[config.mk]
export PLATFORM = ihp-sg13g2
export DESIGN_NAME = if_fetch_unit_flat
export DESIGN_NICKNAME = d
export VERILOG_FILES = /design/src/rtl/if_fetch_unit_pkg.sv /design/src/rtl/if_fetch_unit_if.sv /design/src/rtl/if_fetch_buffer.sv /design/src/rtl/if_fetch_unit.sv /design/src/flat_wrapper.sv
export SDC_FILE = /design/constraint.sdc
export NUM_CORES = 1
export LEC_CHECK = 0
export BUFFER_PORTS_ARGS = -buffer_cell sg13g2_buf_2
export CORE_ASPECT_RATIO = 1.1
export CORE_MARGIN = 20
export CORE_UTILIZATION = 48
export CTS_BUF_LIST = sg13g2_buf_16
export DETAILED_ROUTE_END_ITERATION = 12
export GPL_TIMING_DRIVEN = 0
export PLACE_DENSITY = 0.84
export RECOVER_POWER = 50
export REMOVE_ABC_BUFFERS = 1
export SYNTH_ARGS = -nofsm -noshare
export SYNTH_HDL_FRONTEND = slang
export SYNTH_SLANG_ARGS = --single-unit
[constraint.sdc]
create_clock -name Clk -period 1.9 [get_ports Clk]
set_clock_uncertainty 0.15 [all_clocks]
set_input_delay 0.285 -clock Clk [delete_from_list [all_inputs] [get_ports Clk]]
set_output_delay 0.285 -clock Clk [all_outputs]
set_load 0.01 [all_outputs]
[src/rtl/if_fetch_unit_pkg.sv]
// Shared types and constants for the instruction-fetch stage.
package if_pkg;

    typedef enum logic [0:0] {
        FETCH = 1'b0,
        DRAIN = 1'b1
    } if_state_e;

    localparam logic [31:0] PC_INC     = 32'd4;
    localparam logic [31:0] NOP_INSTR  = 32'h0000_0000;
    localparam logic [31:0] ALIGN_MASK = 32'hFFFF_FFFC;

endpackage

[src/rtl/if_fetch_unit_if.sv]
// Instruction-memory request/response bundle between the fetch unit and imem.
interface if_fetch_unit_if #(
    parameter int PC_WIDTH    = 32,
    parameter int INSTR_WIDTH = 32
);
    logic                   imem_req;
    logic [PC_WIDTH-1:0]    imem_addr;
    logic                   imem_ready;
    logic [INSTR_WIDTH-1:0] imem_rdata;

    modport master (output imem_req, output imem_addr, input imem_ready, input imem_rdata);
    modport slave  (input imem_req, input imem_addr, output imem_ready, output imem_rdata);
endinterface

[src/rtl/if_fetch_buffer.sv]
// One-entry fetch buffer holding the word (and its address) offered to IF/ID.
module if_fetch_buffer
    import if_pkg::*;
#(
    parameter int PC_WIDTH    = 32,
    parameter int INSTR_WIDTH = 32
) (
    input  logic                   Clk,
    input  logic                   Reset,
    input  logic                   i_load,
    input  logic                   i_consume,
    input  logic                   i_invalidate,
    input  logic [INSTR_WIDTH-1:0] i_instr,
    input  logic [PC_WIDTH-1:0]    i_pc,
    output logic                   o_valid,
    output logic [INSTR_WIDTH-1:0] o_instr,
    output logic [PC_WIDTH-1:0]    o_pc
);
    logic                   r_valid;
    logic [INSTR_WIDTH-1:0] r_instr;
    logic [PC_WIDTH-1:0]    r_pc;

    // Invalidate beats load, load beats consume so a same-edge refill keeps the entry valid.
    always_ff @(posedge Clk or negedge Reset) begin
        if (!Reset) begin
            r_valid <= 1'b0;
            r_instr <= INSTR_WIDTH'(NOP_INSTR);
            r_pc    <= '0;
        end else begin
            if (i_invalidate) begin
                r_valid <= 1'b0;
            end else if (i_load) begin
                r_valid <= 1'b1;
                r_instr <= i_instr;
                r_pc    <= i_pc;
            end else if (i_consume) begin
                r_valid <= 1'b0;
            end else begin
                r_valid <= r_valid;
            end
        end
    end

    assign o_valid = r_valid;
    assign o_instr = r_instr;
    assign o_pc    = r_pc;
endmodule

[src/rtl/if_fetch_unit.sv]
// Instruction-fetch stage: PC register, imem handshake, redirect drain and IF/ID hold/flush control.
module if_fetch_unit
    import if_pkg::*;
#(
    parameter int                  PC_WIDTH    = 32,
    parameter int                  INSTR_WIDTH = 32,
    parameter logic [PC_WIDTH-1:0] RESET_PC    = 32'h0000_0000
) (
    input  logic                   Clk,
    input  logic                   Reset,
    if_fetch_unit_if.master        imem,
    input  logic                   hazard_stall,
    input  logic                   branch_taken,
    input  logic [PC_WIDTH-1:0]    branch_target,
    output logic [INSTR_WIDTH-1:0] Instruction,
    output logic [PC_WIDTH-1:0]    PC,
    output logic                   IFID_writeOff,
    output logic                   flush
);
    if_state_e           r_state;
    if_state_e           w_state_nxt;
    logic [PC_WIDTH-1:0] r_pc;
    logic [PC_WIDTH-1:0] w_pc_nxt;
    logic [PC_WIDTH-1:0] r_redir_pc;
    logic [PC_WIDTH-1:0] w_redir_nxt;
    logic                r_pending;
    logic                w_req;
    logic                w_load;
    logic                w_consume;
    logic                w_buf_valid;
    logic [PC_WIDTH-1:0] w_tgt;

    assign w_tgt     = branch_target & PC_WIDTH'(ALIGN_MASK);
    assign w_consume = w_buf_valid & ~hazard_stall & ~branch_taken;

    // State, PC, redirect target and outstanding-request tracking.
    always_ff @(posedge Clk or negedge Reset) begin
        if (!Reset) begin
            r_state    <= FETCH;
            r_pc       <= RESET_PC;
            r_redir_pc <= RESET_PC;
            r_pending  <= 1'b0;
        end else begin
            r_state    <= w_state_nxt;
            r_pc       <= w_pc_nxt;
            r_redir_pc <= w_redir_nxt;
            r_pending  <= w_req & ~imem.imem_ready;
        end
    end

    // Next-state, PC update and request generation.
    always_comb begin
        w_state_nxt = r_state;
        w_pc_nxt    = r_pc;
        w_redir_nxt = r_redir_pc;
        w_req       = 1'b0;
        w_load      = 1'b0;
        case (r_state)
            FETCH: begin
                w_req = r_pending | ~w_buf_valid | w_consume;
                if (branch_taken) begin
                    // A stalled request must finish at its original address before redirecting.
                    if (w_req & ~imem.imem_ready) begin
                        w_redir_nxt = w_tgt;
                        w_state_nxt = DRAIN;
                    end else begin
                        w_pc_nxt = w_tgt;
                    end
                end else if (w_req & imem.imem_ready) begin
                    w_load   = 1'b1;
                    w_pc_nxt = r_pc + PC_WIDTH'(PC_INC);
                end else begin
                    w_pc_nxt = r_pc;
                end
            end
            DRAIN: begin
                w_req = 1'b1;
                if (imem.imem_ready) begin
                    w_pc_nxt    = branch_taken ? w_tgt : r_redir_pc;
                    w_state_nxt = FETCH;
                end else if (branch_taken) begin
                    w_redir_nxt = w_tgt;
                end else begin
                    w_redir_nxt = r_redir_pc;
                end
            end
            default: begin
                w_state_nxt = FETCH;
            end
        endcase
    end

    // IF/ID control: reset, then branch, then stall, else bubble when nothing is buffered.
    always_comb begin
        IFID_writeOff = 1'b0;
        flush         = 1'b1;
        if (!Reset) begin
            IFID_writeOff = 1'b0;
            flush         = 1'b1;
        end else if (branch_taken) begin
            IFID_writeOff = 1'b0;
            flush         = 1'b1;
        end else if (hazard_stall) begin
            IFID_writeOff = 1'b1;
            flush         = 1'b0;
        end else begin
            IFID_writeOff = 1'b0;
            flush         = ~w_buf_valid;
        end
    end

    assign imem.imem_req  = w_req & Reset;
    assign imem.imem_addr = r_pc;

    if_fetch_buffer #(
        .PC_WIDTH    (PC_WIDTH),
        .INSTR_WIDTH (INSTR_WIDTH)
    ) u_fetch_buffer (
        .Clk          (Clk),
        .Reset        (Reset),
        .i_load       (w_load),
        .i_consume    (w_consume),
        .i_invalidate (branch_taken),
        .i_instr      (imem.imem_rdata),
        .i_pc         (r_pc),
        .o_valid      (w_buf_valid),
        .o_instr      (Instruction),
        .o_pc         (PC)
    );
endmodule

[src/flat_wrapper.sv]
// flat-port wrapper written by rule: the top's interface ports become plain ports
module if_fetch_unit_flat import if_pkg::*;
#(
    parameter int                  PC_WIDTH    = 32,
    parameter int                  INSTR_WIDTH = 32,
    parameter logic [PC_WIDTH-1:0] RESET_PC    = 32'h0000_0000
)
  (Clk, Reset, hazard_stall, branch_taken, branch_target, Instruction, PC, IFID_writeOff, flush, imem_imem_req, imem_imem_addr, imem_imem_ready, imem_imem_rdata);
  if_fetch_unit_if #(.PC_WIDTH(PC_WIDTH), .INSTR_WIDTH(INSTR_WIDTH)) imem_i ();
  input  logic Clk;
  input  logic Reset;
  input  logic hazard_stall;
  input  logic branch_taken;
  input  logic [PC_WIDTH-1:0] branch_target;
  output logic [INSTR_WIDTH-1:0] Instruction;
  output logic [PC_WIDTH-1:0] PC;
  output logic IFID_writeOff;
  output logic flush;
  output wire logic [$bits(imem_i.imem_req)-1:0] imem_imem_req;
  output wire logic [$bits(imem_i.imem_addr)-1:0] imem_imem_addr;
  input wire logic [$bits(imem_i.imem_ready)-1:0] imem_imem_ready;
  input wire logic [$bits(imem_i.imem_rdata)-1:0] imem_imem_rdata;
  assign imem_imem_req = imem_i.imem_req;
  assign imem_imem_addr = imem_i.imem_addr;
  assign imem_i.imem_ready = imem_imem_ready;
  assign imem_i.imem_rdata = imem_imem_rdata;
  if_fetch_unit #(.PC_WIDTH(PC_WIDTH), .INSTR_WIDTH(INSTR_WIDTH), .RESET_PC(RESET_PC)) u_core (.Clk(Clk), .Reset(Reset), .imem(imem_i), .hazard_stall(hazard_stall), .branch_taken(branch_taken), .branch_target(branch_target), .Instruction(Instruction), .PC(PC), .IFID_writeOff(IFID_writeOff), .flush(flush));
endmodule
# Yosys cells after proc, flatten, opt, wreduce, memory -nomap -nowiden

Index checks and enable logic that the tools add are counted.

Memories kept: 0
Memory bits (read-only): 0
Latch bits: 0
RAM bits: 0
Register bits: 131

$add $sub $neg: 1
Bitwise operators: 13
Shifts and indexed selects: 0
Equality and inequality tests: 6
Multipliers: 0
Reductions and logical operators: 4
Order comparisons: 0
Mux-type cells: 27
Divide/modulo/power cells: 0

Operators with widths:

| kind                                           | number |
|---|---|
| 2-to-1 mux 32 bit                              | 8 |
| one-hot mux 32 bit (2 select lines)            | 2 |
| adder 32 x 3 -> 32 bit (second input constant) | 1 |
| 2-to-1 mux 1 bit                               | 15 |
| AND 1 bit                                      | 6 |
| != test 2 bit (second input constant)          | 3 |
| AND reduction 3 bit                            | 2 |
| NOT 1 bit                                      | 5 |
| one-hot mux 1 bit (2 select lines)             | 2 |
| != test 3 x 2 -> 1 bit (second input constant) | 1 |
| != test 3 bit (second input constant)          | 1 |
| nonzero test 3 bit                             | 1 |
| != test 2 x 1 -> 1 bit (second input constant) | 1 |
| bitwise OR 1 bit                               | 2 |
| AND reduction 2 bit                            | 1 |

# Depth between registers and ports, before layout

Word-level depth: 10
Depth in mapped cells: 9

# Hierarchy

Synthesis repeated with hierarchy kept, for this count alone.

Cell total of the unflattened synthesis: 549
Area total of the unflattened synthesis: 11555.1 um^2

By module, submodules not included:

| module          | instances | cells each | area each (um^2) | sequential area each (um^2) |
|---|---|---|---|---|
| if_fetch_unit   | 1         | 409        | 6877.6           | 3233.3 |
| if_fetch_buffer | 1         | 140        | 4677.5           | 3184.3 |

# Worst setup path before layout

OpenSTA, ideal clock, no wires.

Kind: register -> register
Start point: register u_core.r_pc[3], in the netlist u_core.imem.imem_addr[3]
End point: register u_core.r_pc[29], in the netlist u_core.imem.imem_addr[29]
Arrival: 1.181 ns
Stages on the path, launching flop included: 9
Path slack: 0.448 ns
Required time: 1.629 ns
Path buffers: 3
Cell sequence: dfrbpq_1 > buf_4 > and3_2 > buf_8 > and4_1 > buf_4 > nand4_1 > or4_1 > nand4_1

Cells in the longest elaborated chain, start to end: 4

Ends and longest elaborated chain:

| what                                | line                | source |
|---|---|---|
| start, declared                     | if_fetch_unit.sv:22 | `logic [PC_WIDTH-1:0] r_pc;` |
| start signal, assigned              | if_fetch_unit.sv:45 | `r_pc <= w_pc_nxt;` |
| adder 32 x 3 -> 32 bit              | if_fetch_unit.sv:71 | `w_pc_nxt = r_pc + PC_WIDTH'(PC_INC);` |
| 2-to-1 mux 32 bit                   | if_fetch_unit.sv:69 | `end else if (w_req & imem.imem_ready) begin` |
| 2-to-1 mux 32 bit                   | if_fetch_unit.sv:61 | `if (branch_taken) begin` |
| one-hot mux 32 bit (2 select lines) | if_fetch_unit.sv:58 | `case (r_state)` |

No other way between the ends. The select of a mux whose other input is x is not followed.
A chain may end at the register's enable or synchronous reset.

# Final worst setup path

Start point: register u_core.r_state
End point: register u_core.r_pc[29], in the netlist u_core.imem.imem_addr[29]

Cells in the longest elaborated chain, start to end: 3
Elaborated cells between the ends (all ways): 6

Ends and longest elaborated chain:

| what                                                              | line                | source |
|---|---|---|
| start, declared                                                   | if_fetch_unit.sv:20 | `if_state_e r_state;` |
| start signal, assigned                                            | if_fetch_unit.sv:44 | `r_state <= w_state_nxt;` |
| NOT 1 bit                                                         | if_fetch_unit.sv:58 |  |
| != test 3 bit (no line) or != test 3 x 2 -> 1 bit (tied branches) | n/a                 |  |
| AND reduction 3 bit (no line)                                     | n/a                 |  |

Parallel ways exist; a longest one is shown, timed or not.

==> results.cfg <==
[global_route]
globalRouteOverflowTotal = 0
globalRouteTotalUtil_pct = 9.95
grt_pass1_wl_um = 41100
initial_antenna_violation_count = 0
via_count_of_the_first_global_routing_pass = 5434
grt_max_degree = 17

[min_path]
min_from = imem_imem_ready
holdCritPathClass = in -> reg
timing.hold.worst_path_depth = 2
whs_endpoint = u_core.r_state$_DFF_PN0_

[timing]
setup_failing_eps_final = 0
fmax_mhz = 542
final-hold-violation-count = 0
fanout_violations = 1
final_max_slew_viol_count = 0
period_share_pct = 97.1
min_period_ns = 1.84
slew_headroom_pct = 80.8
postLayoutSetupSlackWorst_ns = 0.0555
timing_worst_slew_pin_value_ns = 0.481
final.setup.tns_ns = 0

[clock_tree]
clock_sinks = 131
cts_tree = built
clock_latency_ns = 0.29
cts_made_buffers = 49
clk_root_buffer_cell = sg13g2_buf_16
ctsLongestPathBuffers = 3
cts_h_tree_lvls = 5
clk_pin_slew_ns = 0.02

[route]
detail_route.first_pass.iterations = 4
wl_metal3_um = 13500
via_count = 5639
drc_violations = 0
wl_per_cell_um = 36.4
detailroute.wirelength.metal4_um = 1800
detail_route.wirelength.metal2_um = 15000
detail_route.iter0.violations = 476
wl_um = 30300
drtAntennaViolNets = 0
avgViaCountPerCell = 6.79
routed.top_layer = Metal4

[synthesis]
syn_area_per_cell_um2 = 20.7
ys_seq_elements = 131
syn_inst = 543
synth_area_um2 = 11200
yosysSeqAreaShare_pct = 57.1
distinct_cell_type_count_of_the_synthesized_netlist = 30
yosys_warnings = 1

[floorplan]
pin_count = 168
fp.dieH_um = 200
die_outline_area_um2 = 37200
row_count = 41
dieWidth_um = 186
core_area_um2 = 22500
well_tap_count = 0
initial_utilization_pct = 49.8

[worst_setup_path]
critical_path_source_type = flip-flop
timing.critical_path.required_ns = 1.91
worst_r2r_path_depth = 10
critical_path_arrival_ns = 1.86
critical_path_class = reg -> reg
r2r_end = u_core.imem.imem_addr[29]$_DFFE_PN0P_
timing.critical_path.to_type = flip-flop
worst_r2r_src = u_core.r_state$_DFF_PN0_
r2r_setup_slack_ns = 0.06
top_fanout_value_on_the_critical_path = 8

[placed_design]
globalplace.congestion = 0.536
total_cell_area_at_the_placement_stage_um2 = 12800
port-buffer-count = 165
pre_cts_ws_ns = -0.787
dpl.hpwl_um = 20500

[finish]
mostFrequentLayoutCells = sg13g2_buf_1 (148), sg13g2_dfrbpq_1 (131), sg13g2_buf_2 (92)
drive_above_1_share_pct = 18.8
area_delta_synth_final_pct = 38.9
layout_commonest_cell = sg13g2_buf_1
finish.net_count = 899
antenna_cells = 0
finalInstanceArea_um2 = 15600

[pwr]
switching_share_of_total_power_pct = 19.9
power.density_nw_per_um2 = 703
total_leakage_power_nw = 593
seq_power_share_pct = 43.2
combinationalPowerShare_pct = 11.3
vdd_drop_max_uv = 4500
p_switching_w = 0.00219
internal_power_w = 0.00878
share_clk_of_total_power_pct = 45.6

[run_status]
run_status = complete, but fails checks
violations = max-fanout violations

[flow_run]
cap_viol_max_count = 0
-- cells by family after synthesis --
| family | after synthesis | share of synthesized area, % |
|---|---|---|
| AO/OA/AOI/OAI | 106 | 9.74 |
| multiplexers | 91 | 14.7 |
| buffers and inverters | 59 | 4.98 |
| AND/OR/NAND/NOR | 156 | 13.4 |
| flip-flops | 131 | 57.1 |
-- critical path, stage by stage (launching register included) --
cell	delay, ns
sg13g2_dfrbpq_1	0.18
sg13g2_buf_2	0.15
sg13g2_nor2_1	0.10
sg13g2_buf_4	0.15
sg13g2_buf_4	0.14
sg13g2_nand3_1	0.11
sg13g2_buf_4	0.11
sg13g2_buf_1	0.12
sg13g2_buf_1	0.22
sg13g2_or4_1	0.23
sg13g2_nand4_1	0.05
-- cell type report --
| type | count | area [um2] |
|---|---|---|
| clock buffer | 49 | 2220 |
| clock inverter | 3 | 16.3 |
| fill | 949 | 6940 |
| inverter | 12 | 67.1 |
| multi-input combinational | 353 | 4280 |
| sequential | 131 | 6420 |
| timing repair buffer | 283 | 2600 |
-- power by group through the flow --
stage               combinational [W]  clock (W)  sequential (W)
detailed placement            0.00123          0         0.00473
floorplan                    0.000510          0         0.00478
global route                  0.00135    0.00514         0.00478
finish                        0.00124    0.00500         0.00473
CTS                           0.00126    0.00499         0.00472
global placement              0.00119          0         0.00473
-- through the flow --
stage	hold WS, ns	cells	power (W)	util, %
after global placement	0.118	661	0.00592	54.3
after global routing	0.0313	831	0.0113	69.2
after CTS	0.0205	796	0.0110	67.1
after floorplan	0.107	496	0.00529	-
after detailed placement	0.119	743	0.00596	56.9
final	0.0453	831	0.0110	69.2
-- metal layers --
metal / global-route usage, % / up-vias
Metal5: 0 / -
Metal4: 0.547 / 0
Metal3: 15.6 / 256
Metal2: 24.7 / 2723
Metal1: - / 2660
-- cell usage after synthesis, drive strengths merged --
library cell	number	area (um2)
nor2b	19	172
mux2	91	1650
a22oi	14	152
nand2b	2	18.1
and3	8	102
a21oi	19	172
or4	7	102
nand2	20	145
nand3	19	172
or2	8	72.6
nor4	8	87.1
buf	47	492
and2	4	36.3
and4	7	102
inv	12	67.1
nand4	17	185
nand3b	3	38.1
dfrbpq	131	6420
nor2	25	181
a21o	7	88.9
nor3	9	96.2
o21ai	51	463
a221oi	15	218
-- state kept, by name, indices dropped and copies added (netlist names) --
name	flops
u_core.r_state	1
u_core.u_fetch_buffer.o_valid	1
u_core.u_fetch_buffer.o_instr	32
u_core.r_pending	1
u_core.imem.imem_addr	32
u_core.r_redir_pc	32
u_core.u_fetch_buffer.o_pc	32
-- timing repair --
item                                    CTS  global route
hold endpoints to repair                  0            35
setup buffers                             2             0
resized for setup                        15            13
pin swaps                                 1             0
hold buffers                              0            35
endpoints found under the setup margin   98            37
-- worst max-delay path by stage --
stage / from / to / cells after the start
2_1_floorplan: u_core.r_state$_DFF_PN0_ / u_core.imem.imem_addr[26]$_DFFE_PN0P_ / 4
3_3_place_gp: u_core.r_state$_DFF_PN0_ / u_core.imem.imem_addr[26]$_DFFE_PN0P_ / 4
3_5_place_dp: branch_taken / u_core.imem.imem_addr[26]$_DFFE_PN0P_ / 13
4_1_cts: u_core.r_state$_DFF_PN0_ / u_core.imem.imem_addr[31]$_DFFE_PN0P_ / 11
5_1_grt: u_core.r_state$_DFF_PN0_ / u_core.imem.imem_addr[29]$_DFFE_PN0P_ / 10
6_report: u_core.r_state$_DFF_PN0_ / u_core.imem.imem_addr[29]$_DFFE_PN0P_ / 10
Note: power is estimated with default switching activity, not from simulation.
